===== src/rtl/adder_pkg.sv =====
// Shared sizing helpers for the pipelined adder/subtractor family.
// Default geometry plus the chunk-width calculation used by the top and the chunk adder.
package adder_pkg;
   localparam int DEF_WIDTH  = 16;
   localparam int DEF_STAGES = 4;

   function automatic int chunk_w(input int width, input int stages);
      return width / stages;
   endfunction
endpackage


===== src/rtl/pipelined_addsub_if.sv =====
// Operand/result handshake bundle for pipelined_addsub.
// The master side produces operands and consumes results; the slave side is the adder.
interface pipelined_addsub_if
   import adder_pkg::*;
#(
   parameter int WIDTH = DEF_WIDTH
) ();
   logic             in_valid;
   logic             in_ready;
   logic [WIDTH-1:0] in_a;
   logic [WIDTH-1:0] in_b;
   logic             in_cin;
   logic             in_sub;
   logic             out_valid;
   logic             out_ready;
   logic [WIDTH-1:0] out_sum;
   logic             out_cout;
   logic             out_ovf;

   modport master (
      output in_valid, in_a, in_b, in_cin, in_sub, out_ready,
      input  in_ready, out_valid, out_sum, out_cout, out_ovf
   );

   modport slave (
      input  in_valid, in_a, in_b, in_cin, in_sub, out_ready,
      output in_ready, out_valid, out_sum, out_cout, out_ovf
   );
endinterface


===== src/rtl/pipelined_addsub_rca_chunk.sv =====
// Combinational CHUNK-bit ripple-carry adder built from per-bit full-adder equations.
// Also exposes the carry into the chunk MSB so the last stage can derive signed overflow.
module rca_chunk
   import adder_pkg::*;
#(
   parameter int CHUNK = chunk_w(DEF_WIDTH, DEF_STAGES)
) (
   input  logic [CHUNK-1:0] a,
   input  logic [CHUNK-1:0] b,
   input  logic             cin,
   output logic [CHUNK-1:0] sum,
   output logic             cout,
   output logic             c_msb_in
);
   logic [CHUNK:0] c;

   always_comb begin
      c    = '0;
      sum  = '0;
      c[0] = cin;
      for (int i = 0; i < CHUNK; i++) begin
         sum[i]   = a[i] ^ b[i] ^ c[i];
         c[i + 1] = (a[i] & b[i]) | (c[i] & (a[i] ^ b[i]));
      end
   end

   assign cout     = c[CHUNK];
   assign c_msb_in = c[CHUNK-1];
endmodule


===== src/rtl/pipelined_addsub.sv =====
// Pipelined ripple-carry adder/subtractor: STAGES chunks, carry registered between chunks,
// valid/ready handshake where the whole pipe advances or holds as one.
module pipelined_addsub
   import adder_pkg::*;
#(
   parameter int WIDTH  = DEF_WIDTH,
   parameter int STAGES = DEF_STAGES
) (
   input logic               clk,
   input logic               rst_n,
   pipelined_addsub_if.slave bus
);
   localparam int CHUNK = chunk_w(WIDTH, STAGES);

   logic             advance;

   logic             valid_q [STAGES];
   logic             valid_d [STAGES];
   logic             carry_q [STAGES];
   logic             carry_d [STAGES];
   logic             ovf_q   [STAGES];
   logic             ovf_d   [STAGES];
   logic [WIDTH-1:0] sum_q   [STAGES];
   logic [WIDTH-1:0] sum_d   [STAGES];
   logic [WIDTH-1:0] a_q     [STAGES];
   logic [WIDTH-1:0] a_d     [STAGES];
   logic [WIDTH-1:0] b_q     [STAGES];
   logic [WIDTH-1:0] b_d     [STAGES];

   logic             st_valid [STAGES];
   logic             st_c     [STAGES];
   logic [WIDTH-1:0] st_a     [STAGES];
   logic [WIDTH-1:0] st_b     [STAGES];
   logic [WIDTH-1:0] st_sum   [STAGES];

   logic [CHUNK-1:0] ch_sum  [STAGES];
   logic             ch_cout [STAGES];
   logic             ch_cmsb [STAGES];

   assign advance      = !valid_q[STAGES-1] || bus.out_ready;
   assign bus.in_ready = advance;

   // Stage 0 sees the conditioned operands; later stages see the previous stage's registers.
   always_comb begin : stage_inputs
      st_valid[0] = bus.in_valid;
      st_a[0]     = bus.in_a;
      st_b[0]     = bus.in_sub ? ~bus.in_b : bus.in_b;
      st_c[0]     = bus.in_sub ^ bus.in_cin;
      st_sum[0]   = '0;
      for (int k = 1; k < STAGES; k++) begin
         st_valid[k] = valid_q[k-1];
         st_a[k]     = a_q[k-1];
         st_b[k]     = b_q[k-1];
         st_c[k]     = carry_q[k-1];
         st_sum[k]   = sum_q[k-1];
      end
   end

   generate
      for (genvar gi = 0; gi < STAGES; gi++) begin : g_chunk
         rca_chunk #(.CHUNK(CHUNK)) u_chunk (
            .a        (st_a[gi][gi*CHUNK +: CHUNK]),
            .b        (st_b[gi][gi*CHUNK +: CHUNK]),
            .cin      (st_c[gi]),
            .sum      (ch_sum[gi]),
            .cout     (ch_cout[gi]),
            .c_msb_in (ch_cmsb[gi])
         );
      end
   endgenerate

   // Every stage holds unless the pipe advances; only the final stage's ovf is observed.
   always_comb begin : stage_next
      for (int k = 0; k < STAGES; k++) begin
         valid_d[k] = valid_q[k];
         carry_d[k] = carry_q[k];
         ovf_d[k]   = ovf_q[k];
         sum_d[k]   = sum_q[k];
         a_d[k]     = a_q[k];
         b_d[k]     = b_q[k];
      end
      if (advance) begin
         for (int k = 0; k < STAGES; k++) begin
            valid_d[k]                  = st_valid[k];
            carry_d[k]                  = ch_cout[k];
            ovf_d[k]                    = ch_cout[k] ^ ch_cmsb[k];
            a_d[k]                      = st_a[k];
            b_d[k]                      = st_b[k];
            sum_d[k]                    = st_sum[k];
            sum_d[k][k*CHUNK +: CHUNK]  = ch_sum[k];
         end
      end
   end

   always_ff @(posedge clk or negedge rst_n) begin
      if (!rst_n) begin
         for (int k = 0; k < STAGES; k++) begin
            valid_q[k] <= 1'b0;
            carry_q[k] <= 1'b0;
            ovf_q[k]   <= 1'b0;
            sum_q[k]   <= '0;
            a_q[k]     <= '0;
            b_q[k]     <= '0;
         end
      end else begin
         for (int k = 0; k < STAGES; k++) begin
            valid_q[k] <= valid_d[k];
            carry_q[k] <= carry_d[k];
            ovf_q[k]   <= ovf_d[k];
            sum_q[k]   <= sum_d[k];
            a_q[k]     <= a_d[k];
            b_q[k]     <= b_d[k];
         end
      end
   end

   assign bus.out_valid = valid_q[STAGES-1];
   assign bus.out_sum   = sum_q[STAGES-1];
   assign bus.out_cout  = carry_q[STAGES-1];
   assign bus.out_ovf   = ovf_q[STAGES-1];
endmodule

===== src/flat_wrapper.sv =====
// flat-port wrapper written by rule: the top's interface ports become plain ports
module pipelined_addsub_flat import adder_pkg::*;
#(
   parameter int WIDTH  = DEF_WIDTH,
   parameter int STAGES = DEF_STAGES
)
  (clk, rst_n, bus_in_valid, bus_in_a, bus_in_b, bus_in_cin, bus_in_sub, bus_out_ready, bus_in_ready, bus_out_valid, bus_out_sum, bus_out_cout, bus_out_ovf);
  pipelined_addsub_if #(.WIDTH(WIDTH)) bus_i ();
  input logic clk;
  input logic rst_n;
  input wire logic [$bits(bus_i.in_valid)-1:0] bus_in_valid;
  input wire logic [$bits(bus_i.in_a)-1:0] bus_in_a;
  input wire logic [$bits(bus_i.in_b)-1:0] bus_in_b;
  input wire logic [$bits(bus_i.in_cin)-1:0] bus_in_cin;
  input wire logic [$bits(bus_i.in_sub)-1:0] bus_in_sub;
  input wire logic [$bits(bus_i.out_ready)-1:0] bus_out_ready;
  output wire logic [$bits(bus_i.in_ready)-1:0] bus_in_ready;
  output wire logic [$bits(bus_i.out_valid)-1:0] bus_out_valid;
  output wire logic [$bits(bus_i.out_sum)-1:0] bus_out_sum;
  output wire logic [$bits(bus_i.out_cout)-1:0] bus_out_cout;
  output wire logic [$bits(bus_i.out_ovf)-1:0] bus_out_ovf;
  assign bus_i.in_valid = bus_in_valid;
  assign bus_i.in_a = bus_in_a;
  assign bus_i.in_b = bus_in_b;
  assign bus_i.in_cin = bus_in_cin;
  assign bus_i.in_sub = bus_in_sub;
  assign bus_i.out_ready = bus_out_ready;
  assign bus_in_ready = bus_i.in_ready;
  assign bus_out_valid = bus_i.out_valid;
  assign bus_out_sum = bus_i.out_sum;
  assign bus_out_cout = bus_i.out_cout;
  assign bus_out_ovf = bus_i.out_ovf;
  pipelined_addsub #(.WIDTH(WIDTH), .STAGES(STAGES)) u_core (.clk(clk), .rst_n(rst_n), .bus(bus_i));
endmodule

===== config.mk =====
export PLATFORM = asap7
export DESIGN_NAME = pipelined_addsub_flat
export DESIGN_NICKNAME = d
export VERILOG_FILES = /design/src/rtl/adder_pkg.sv /design/src/rtl/pipelined_addsub_if.sv /design/src/rtl/pipelined_addsub_rca_chunk.sv /design/src/rtl/pipelined_addsub.sv /design/src/flat_wrapper.sv
export SDC_FILE = /design/constraint.sdc
export NUM_CORES = 1
export LEC_CHECK = 0
export ABC_CLOCK_PERIOD_IN_PS = 610
export BUFFER_PORTS_ARGS = -buffer_cell BUFx4_ASAP7_75t_R
export CAP_MARGIN = 25
export CORE_ASPECT_RATIO = 1.4
export CORE_MARGIN = 1
export CORE_UTILIZATION = 24
export CORNER = TC
export CTS_CLUSTER_DIAMETER = 30
export DETAILED_ROUTE_END_ITERATION = 16
export PLACE_DENSITY_LB_ADDON = 0.05
export SYNTH_ARGS = -nofsm -noshare
export SYNTH_HDL_FRONTEND = slang
export SYNTH_HIERARCHICAL = 1
export SYNTH_MINIMUM_KEEP_SIZE = 0
export SYNTH_SLANG_ARGS = --single-unit

===== constraint.sdc =====
# times in ps, capacitances in fF
create_clock -name clk -period 610 [get_ports clk]
set_input_delay 30.5 -clock clk [delete_from_list [all_inputs] [get_ports clk]]
set_output_delay 30.5 -clock clk [all_outputs]
set_load 5 [all_outputs]

==> results of run 1 <==
[cell type report]
type / instances / area (sq um) / share of cell area (%)
Sequential cell: 97 / 36.8 / 42.0
Multi-Input combinational cell: 228 / 26.2 / 30.0
Timing Repair Buffer: 90 / 8.70 / 9.94
Inverter: 100 / 5.32 / 6.08
Tap cell: 150 / 4.37 / 5.00
Tie cell: 97 / 4.24 / 4.85
Clock buffer: 13 / 1.68 / 1.92
Clock inverter: 3 / 0.233 / 0.266
[registers in the layout, indices dropped and copies added (netlist names)]
register              count
u_core/carry_q            3
u_core/st_valid           3
u_core/bus.out_sum       16
u_core/b_q               24
u_core/bus.out_cout       1
u_core/bus.out_valid      1
u_core/a_q               24
u_core/st_sum            24
u_core/bus.out_ovf        1
[final timing paths]
kind	start	endpoint	slack [ps]	cells after the start
min reg2reg	u_core/st_valid[1]	u_core/st_valid[1]	56	1
max reg2reg	u_core/b_q[28]	u_core/bus.out_sum[15]	266	11
max in group asynchronous	rst_n	u_core/b_q[30]	488	4
min	bus_in_b[8]	u_core/b_q[56]	8	4
max	u_core/b_q[28]	u_core/bus.out_sum[15]	266	11
min in group asynchronous	rst_n	u_core/a_q[47]	8	3
[cell usage in the layout, fill, tap and decap left out, drive strengths merged]
cell type,n
AO21,33
NOR2,1
TIEHI,97
BUF,103
XNOR2,13
FA,16
DFFASRHQN,97
AOI21,22
OAI21,41
OA21,83
NAND2,1
XOR2,5
INV,103
OR3,13
[critical path, cell delays in order (launching register included)]
cell         delay (ps)
DFFASRHQNx1          59
INVx1                17
FAx1                 35
INVx3                12
FAx1                 31
INVx3                13
FAx1                 33
INVx3                15
FAx1                 61
INVx3                12
OA21x2               22
AO21x1               16
[layer usage]
layer	track usage [%]	wire (microns)	share of wire, %	vias to the layer above
M1	-	-	-	1638
M2	11.3	614	43	2571
M3	9.73	700	49	144
M4	1.45	61	4.3	41
M5	2.06	49	3.4	0
M6	0	0	0	0
M7	0	0	0	-
[cell families (layout without fill, tap and decap cells)]
family | count (synthesis) | count (layout) | synth area share [%]
xor gates and xnor gates | 18 | 18 | 4.02
adders and majority gates | 16 | 16 | 4.55
AOI/OAI and AO/OA | 179 | 179 | 26.0
and+or+nand+nor | 15 | 15 | 1.91
other | 1 | 97 | 0.0609
DFF | 97 | 97 | 51.2
buffers and inverters | 134 | 206 | 12.3
[power groups by stage]
stage / combinational (mW) / clock, mW / sequential, mW
global route: 0.518 / 0.129 / 0.359
detailed placement: 0.490 / 0 / 0.360
global placement: 0.486 / 0 / 0.360
finish: 0.487 / 0.119 / 0.353
floorplan: 0.425 / 0 / 0.354
CTS: 0.495 / 0.123 / 0.354
==> run_results.csv, run 1 <==
group,metric,value,unit
drt,first_pass_iters,3,
floorplan,ios,58,
power_and_ir_drop,clockPowerShare,12.4,%
sta,fin_tns_setup,0,ps
drt,viasPerCell,5.65,
yosys,synth_top_area_share,51.2,%
sta,rsz0062_at_grt,"no",
sta,fin_skew,4.84,ps
yosys,synth_commonest_cells,"DFFASRHQNx1 (97), OA21x2 (83), INVx1 (67)",
critical_path,critPathKind,"reg -> reg",
finish,final_cell_area,87.6,sq um
sta,fmax,2.91,GHz
finish,antenna_cells,0,
yosys,synth.area.top_cells,"DFFASRHQNx1 (51%), OA21x2 (12%), OAI21x1 (6.7%)",
power_and_ir_drop,pwr-share-seq,36.8,%
floorplan,initial_core_util,24.3,%
floorplan,core-area,295,sq um
grt,grt_overflow,0,
sta,layout_setup_ws,266,ps
yosys,synth_cells,460,
power_and_ir_drop,p_total,959,uW
yosys,ys_types,19,
clocking,h-tree-depth,3,
sta,period_minus_slack,344,ps
power_and_ir_drop,swShare,38.8,%
grt,grt_pass1_wl,2350,microns
finish,final_cells,778,
drt,vias,4394,
drt,route.detailed.drc,0,
power_and_ir_drop,p_comb_share,50.8,%
sta,period_share,56.4,%
sta,hold_viol_final,0,
power_and_ir_drop,cell_internal_pwr,587,uW
clocking,tritoncts,"done",
place,post-dp-hpwl,880,microns
clocking,clock_sinks,97,
sta,whs,7.92,ps
clocking,cts.root.buffer_cell,"BUFx4",
finish,area.growth.synth_to_final,21.9,%
finish,final_util,29.7,%
drt,drt-wirelength-per-cell,1.83,microns
critical_path,crit_fanout,2,
floorplan,rows,75,
place,dpl_worst_slack,230,ps
yosys,ys_async_sr_fraction,100,%
yosys,synth_ff_type,"DFFASRHQNx1",
grt,track_usage,4.99,%
yosys,yosysTopAreaCell,"DFFASRHQNx1",
clocking,insertion_delay,68,ps
power_and_ir_drop,peakVddDrop,0.00212,V
finish,drive_gt1_share,38.4,%
place,port_buffers,57,
critical_path,crit_required,661,ps
floorplan,die_w,16.6,microns
clocking,cts_hold_buffers,28,
yosys,avgSynthCellArea,0.156,sq um
yosys,ys_seq_area_share,51.2,%
clocking,post_cts_resized,0,
drt,routed_wl,1430,microns
yosys,netlist_area,71.9,sq um
critical_path,worstSetupStartpointType,"flip-flop",
finish,layout.nets,677,
drt,antenna_left,0,
grt,first_global_vias,4423,
place,gp_congestion,0.509,
place,placed_area,83.6,sq um
hold_path,hold_path.class,"in -> reg",
clocking,cts_made_buffers,9,
power_and_ir_drop,switchingPower,372,uW
drt,dr.first_iter.drc_count,85,
clocking,path_clk_slew,30,ps
critical_path,arrival,395,ps
grt,grt_max_degree,98,
sta,slew_headroom,48.0,%
clocking,cts_setup_buffers,0,
sta,slew_viol_final,0,
clocking,cts_buffer_depth,2,
finish,n_fill_cell,1407,
sta,finalSetupViolations,0,
place,dpl.cell_count,734,
run_status,status,"complete, no violations",
yosys,synth_most_common_cell,"DFFASRHQNx1",
floorplan,dieHeight,22.5,microns
sta,worst_pin_slew,167,ps
yosys,yosysWarnings,37,
power_and_ir_drop,p_leak,53.6,nW
yosys,synth-seq-cells,97,
floorplan,die_area,374,sq um
critical_path,end_kind,"flip-flop",
power_and_ir_drop,powerDensity,11000,nW/um^2
job,maxCapViolations,0,
(Power assumes the default switching activity.)
==> inputs of run 2 (changes only) <==
ABC_CLOCK_PERIOD_IN_PS = 360   (was 610)
clock period = 360 ps   (was 610 ps; I/O delays follow)
==> run_results.csv, run 2 (synthesis results as in run 1) <==
group,metric,value,unit
floorplan,dieHeight,22.5,microns
floorplan,die_area,374,sq um
clocking,h-tree-depth,3,
grt,grt_overflow,0,
place,post-dp-hpwl,862,microns
clocking,insertion_delay,68,ps
drt,routed_wl,1450,microns
hold_path,holdPathEnd,"u_core/bus.out_sum[1]",
sta,slew_headroom,28.2,%
sta,hold_viol_final,0,
drt,vias,4475,
grt,track_usage,5.06,%
critical_path,crit_fanout,2,
sta,slew_viol_final,0,
finish,area.growth.synth_to_final,24.2,%
power_and_ir_drop,p_leak,54.9,nW
drt,route.detailed.drc,0,
floorplan,die_w,16.6,microns
grt,grt_max_degree,98,
drt,viasPerCell,5.57,
finish,mostFrequentLayoutCells,"DFFASRHQNx1 (97), TIEHIx1 (97), OA21x2 (83)",
place,placed_area,83.5,sq um
critical_path,worstSetupStartpointType,"flip-flop",
power_and_ir_drop,powerDensity,18100,nW/um^2
critical_path,r2r_start,"u_core/a_q[28]",
sta,layout_setup_ws,14.0,ps
finish,antenna_cells,0,
clocking,cts.root.buffer_cell,"BUFx4",
power_and_ir_drop,peakVddDrop,0.00417,V
sta,fin_skew,4.95,ps
hold_path,hold_path.class,"in -> reg",
critical_path,r2r_end,"u_core/bus.out_sum[15]",
sta,finalSetupViolations,0,
sta,worst_pin_slew,230,ps
clocking,path_clk_slew,29,ps
place,gp_congestion,0.504,
drt,route.m3.wl,703,microns
place,dpl_worst_slack,14.2,ps
critical_path,critPathKind,"reg -> reg",
hold_path,hold_depth,3,
clocking,tritoncts,"done",
grt,grt_pass1_wl,2370,microns
drt,top_layer,"M5",
place,port_buffers,57,
critical_path,crit_required,411,ps
critical_path,arrival,397,ps
floorplan,initial_core_util,24.3,%
floorplan,ios,58,
sta,fin_tns_setup,0,ps
sta,rsz0062_at_grt,"yes",
finish,layout.nets,704,
power_and_ir_drop,p_total,1.62,mW
critical_path,end_kind,"flip-flop",
drt,drt-wirelength-per-cell,1.81,microns
drt,antenna_left,0,
grt,first_global_vias,4555,
finish,final_cell_area,89.2,sq um
clocking,clock_sinks,97,
job,maxCapViolations,0,
finish,drive_gt1_share,41.3,%
critical_path,reg2regPathDepth,11,
sta,period_share,96.1,%
drt,dr.first_iter.drc_count,93,
drt,m2_length,637,microns
drt,m4RoutedLength,66,microns
floorplan,core-area,295,sq um
drt,first_pass_iters,2,
clocking,cts_buffer_depth,2,
floorplan,rows,75,
sta,period_minus_slack,346,ps
hold_path,min_from,"bus_out_ready",
clocking,cts_made_buffers,9,
sta,fmax,2.89,GHz
run_status,status,"complete, no violations",
critical_path,regToRegSetupSlack,14,ps
-- run 2: cell types whose count changed in the layout (fill, tap and decap cells not counted), sizes merged --
cell,previous run,this run
BUF,103,130
INV,103,102
-- run 2: timing repair --
action,in CTS,in global routing
setup buffers,0,1
hold endpoints to repair,88,1
setup endpoints to repair,0,1
gates resized for setup,0,3
hold buffers,53,1
-- run 2: routing by layer --
metal	global-route usage, %	vias to the layer above
M2	11.4	2617
M5	1.77	0
M7	0	-
M6	0	0
M1	-	1690
M4	1.80	37
M3	9.84	131
-- run 2: worst max path at each step --
stage	start	endpoint	slack [ps]	depth (start not counted)
after floorplan	bus_in_sub	u_core/st_sum[35]	10	13
after global placement	bus_in_sub	u_core/st_sum[35]	18	12
after detailed placement	bus_in_sub	u_core/st_sum[35]	14	12
after CTS	u_core/b_q[28]	u_core/bus.out_sum[15]	14	11
after global routing	u_core/a_q[28]	u_core/bus.out_sum[15]	-0.8	11
final	u_core/a_q[28]	u_core/bus.out_sum[15]	14	11
-- run 2: critical path: stages, from the launching register on --
cell and delay, ps:
DFFASRHQNx1 63, INVx2 13, FAx1 32, INVx3 13, FAx1 31, INVx3 13, FAx1 32, INVx3 15
FAx1 63, INVx3 12, OA21x2 22, AO21x1 17
-- run 2: area by class of cell --
class / instances / area (sq um)
Multi-Input combinational cell: 228 / 26.2
Clock inverter: 2 / 0.146
Tap cell: 150 / 4.37
Inverter: 100 / 5.37
Clock buffer: 13 / 1.52
Sequential cell: 97 / 36.8
Tie cell: 97 / 4.24
Fill cell: 1427 / 206
Timing Repair Buffer: 117 / 10.6
-- run 2: power by group --
group | total, mW | leakage [nW] | switching (mW) | internal [mW]
Clock | 0.186 | 2.01 | 0.108 | 0.0780
Combinational | 0.831 | 35.5 | 0.442 | 0.389
Sequential | 0.600 | 17.4 | 0.0820 | 0.518
-- run 2: metrics by stage --
stage / cells / hold WS (ps) / utilization [%]
global route: 804 / 2.96 / 30.2
floorplan: 556 / -3.16 / -
finish: 804 / 8.42 / 30.2
CTS: 802 / 0.100 / 30.1
detailed placement: 734 / 52.0 / 28.3
global placement: 734 / 53.4 / 28.3
==> inputs of run 3 (changes only) <==
SYNTH_HIERARCHICAL = not set   (was 1)
SYNTH_MINIMUM_KEEP_SIZE = not set   (was 0)
==> run_results.csv, run 3 <==
group,metric,value,unit
run_status,status,"complete, no violations",
grt,grt_max_degree,62,
finish,drive_gt1_share,37.7,%
yosys,synth_cells,428,
grt,grt_overflow,0,
sta,fmax,2.97,GHz
sta,period_minus_slack,337,ps
drt,drt-wirelength-per-cell,1.86,microns
place,gp_congestion,0.512,
critical_path,critical_path_buf_inv_count,4,
sta,period_share,93.6,%
finish,mostFrequentLayoutCells,"DFFASRHQNx1 (97), TIEHIx1 (97), OA21x2 (83)",
power_and_ir_drop,powerDensity,17200,nW/um^2
yosys,ys_types,18,
clocking,path_clk_slew,27,ps
power_and_ir_drop,peakVddDrop,0.00285,V
grt,track_usage,5.26,%
yosys,ys_seq_area_share,53.0,%
clocking,cts_setup_buffers,0,
drt,dr.first_iter.drc_count,94,
finish,layout.nets,674,
power_and_ir_drop,p_total,1.49,mW
yosys,avgSynthCellArea,0.162,sq um
drt,antenna_left,0,
yosys,yosysWarnings,1,
yosys,synth.area.top_cells,"DFFASRHQNx1 (53%), OA21x2 (12%), OAI21x1 (8.1%)",
critical_path,worstPathCellList,"INVx1, FAx1, INVx1, FAx1, INVx1, FAx1, INVx1, FAx1, OAI21x1, OA21x2",
floorplan,core-area,286,sq um
critical_path,slowest_stage,"FAx1",
sta,slew_headroom,46.3,%
floorplan,initial_core_util,24.3,%
critical_path,end_kind,"flip-flop",
clocking,insertion_delay,68,ps
sta,finalSetupViolations,0,
drt,route.detailed.drc,0,
floorplan,die_w,16.4,microns
clocking,cts.root.buffer_cell,"BUFx4",
drt,first_pass_iters,3,
critical_path,critPathKind,"reg -> reg",
clocking,cts_made_buffers,9,
sta,fin_skew,4.31,ps
place,dpl_worst_slack,22.4,ps
yosys,yosysTopAreaCell,"DFFASRHQNx1",
critical_path,worstSetupStartpointType,"flip-flop",
yosys,synth_ff_type,"DFFASRHQNx1",
yosys,ys_async_sr_fraction,100,%
grt,first_global_vias,4469,
yosys,synth_most_common_cell,"DFFASRHQNx1",
place,port_buffers,57,
yosys,netlist_area,69.4,sq um
critical_path,crit_fanout,2,
critical_path,arrival,390,ps
sta,layout_setup_ws,22.9,ps
drt,routed_wl,1430,microns
critical_path,crit_required,413,ps
finish,area.growth.synth_to_final,25.6,%
critical_path,slowest_delay,65,ps
clocking,h-tree-depth,3,
clocking,clock_sinks,97,
critical_path,path_delay_family,"adder cells",
clocking,post_cts_resized,0,
clocking,tritoncts,"done",
sta,whs,5.23,ps
hold_path,hold_path.class,"in -> reg",
drt,vias,4371,
grt,grt_pass1_wl,2380,microns
floorplan,die_area,362,sq um
sta,worst_pin_slew,172,ps
drt,viasPerCell,5.67,
sta,slew_viol_final,0,
finish,antenna_cells,0,
power_and_ir_drop,p_leak,52.9,nW
clocking,cts_hold_buffers,44,
job,maxCapViolations,0,
sta,hold_viol_final,0,
yosys,synth-seq-cells,97,
sta,fin_tns_setup,0,ps
floorplan,ios,58,
yosys,synth_commonest_cells,"DFFASRHQNx1 (97), OA21x2 (83), INVx1 (68)",
clocking,cts_buffer_depth,2,
yosys,synth_top_area_share,53.0,%
place,post-dp-hpwl,918,microns
floorplan,rows,74,
sta,rsz0062_at_grt,"no",
floorplan,dieHeight,22.1,microns
[run 3: changes by cell type in the layout (fill, tap and decap cells not counted), sizes merged]
cell   change
XOR2       -1
AO21      -18
OAI21      +7
XNOR2      +1
INV       -33
BUF        +2
AOI21     +11
[run 3: stage by stage]
stage	util (%)	cell area [sq um]	instances
after floorplan	-	73.6	524
after global placement	28.6	81.8	704
after detailed placement	28.6	81.8	704
after CTS	30.2	86.4	762
after global routing	30.5	87.1	771
final	30.5	87.1	771
[run 3: worst paths after layout]
kind | depth (start not counted) | endpoint | from | slack [ps]
setup / recovery | 10 | u_core.bus.out_sum[15] | u_core.b_q[28] | 23
hold / removal | 4 | u_core.a_q[56] | bus_in_a[8] | 5
setup reg to reg | 10 | u_core.bus.out_sum[15] | u_core.b_q[28] | 23
hold reg to reg | 1 | u_core.bus.out_valid | u_core.st_valid[0] | 55
max in group asynchronous | 5 | u_core.a_q[53] | rst_n | 235
min in group asynchronous | 4 | u_core.b_q[52] | rst_n | 7
[run 3: kinds of logic after synthesis]
family          after synthesis  synth area share (%)
fa+ha+maj                    16                  4.71
simple gates                 15                  1.98
compound gates              179                  27.7
other cells                   1                0.0631
flops                        97                  53.0
xor+xnor                     18                  4.16
buf+inv                     102                  8.35
[run 3: report_power, final]
part | switching (mW) | leakage, nW | total (mW) | internal, mW
clock network | 0.102 | 1.65 | 0.170 | 0.0678
registers | 0.0843 | 17.8 | 0.604 | 0.520
logic | 0.388 | 33.5 | 0.720 | 0.332
total | 0.574 | 52.9 | 1.49 | 0.920
[run 3: final cells by class]
cell class                 instances  area, sq um
clock buffer                      14         1.41
fill                            1374          199
inverter                          69         3.05
multi-input combinational        228         26.8
sequential                        97         36.8
tap                              148         4.32
tie                               97         4.24
timing repair buffer             118         10.6
[run 3: layer usage]
layer,vias to the layer above,share of wire [%],global-route usage [%],routed length (microns)
M7,-,0,0,0
M6,0,0,0,0
M5,0,2.8,1.76,40
M4,34,5.3,1.61,76
M3,155,51,10.6,732
M2,2553,41,11.8,584
M1,1629,-,-,-
[run 3: worst register-to-register path, stage delays in order (launching register included)]
cell and delay, ps:
DFFASRHQNx1 58, INVx1 18, FAx1 27, INVx1 19
FAx1 24, INVx1 19, FAx1 33, INVx1 22
FAx1 65, OAI21x1 14, OA21x2 26
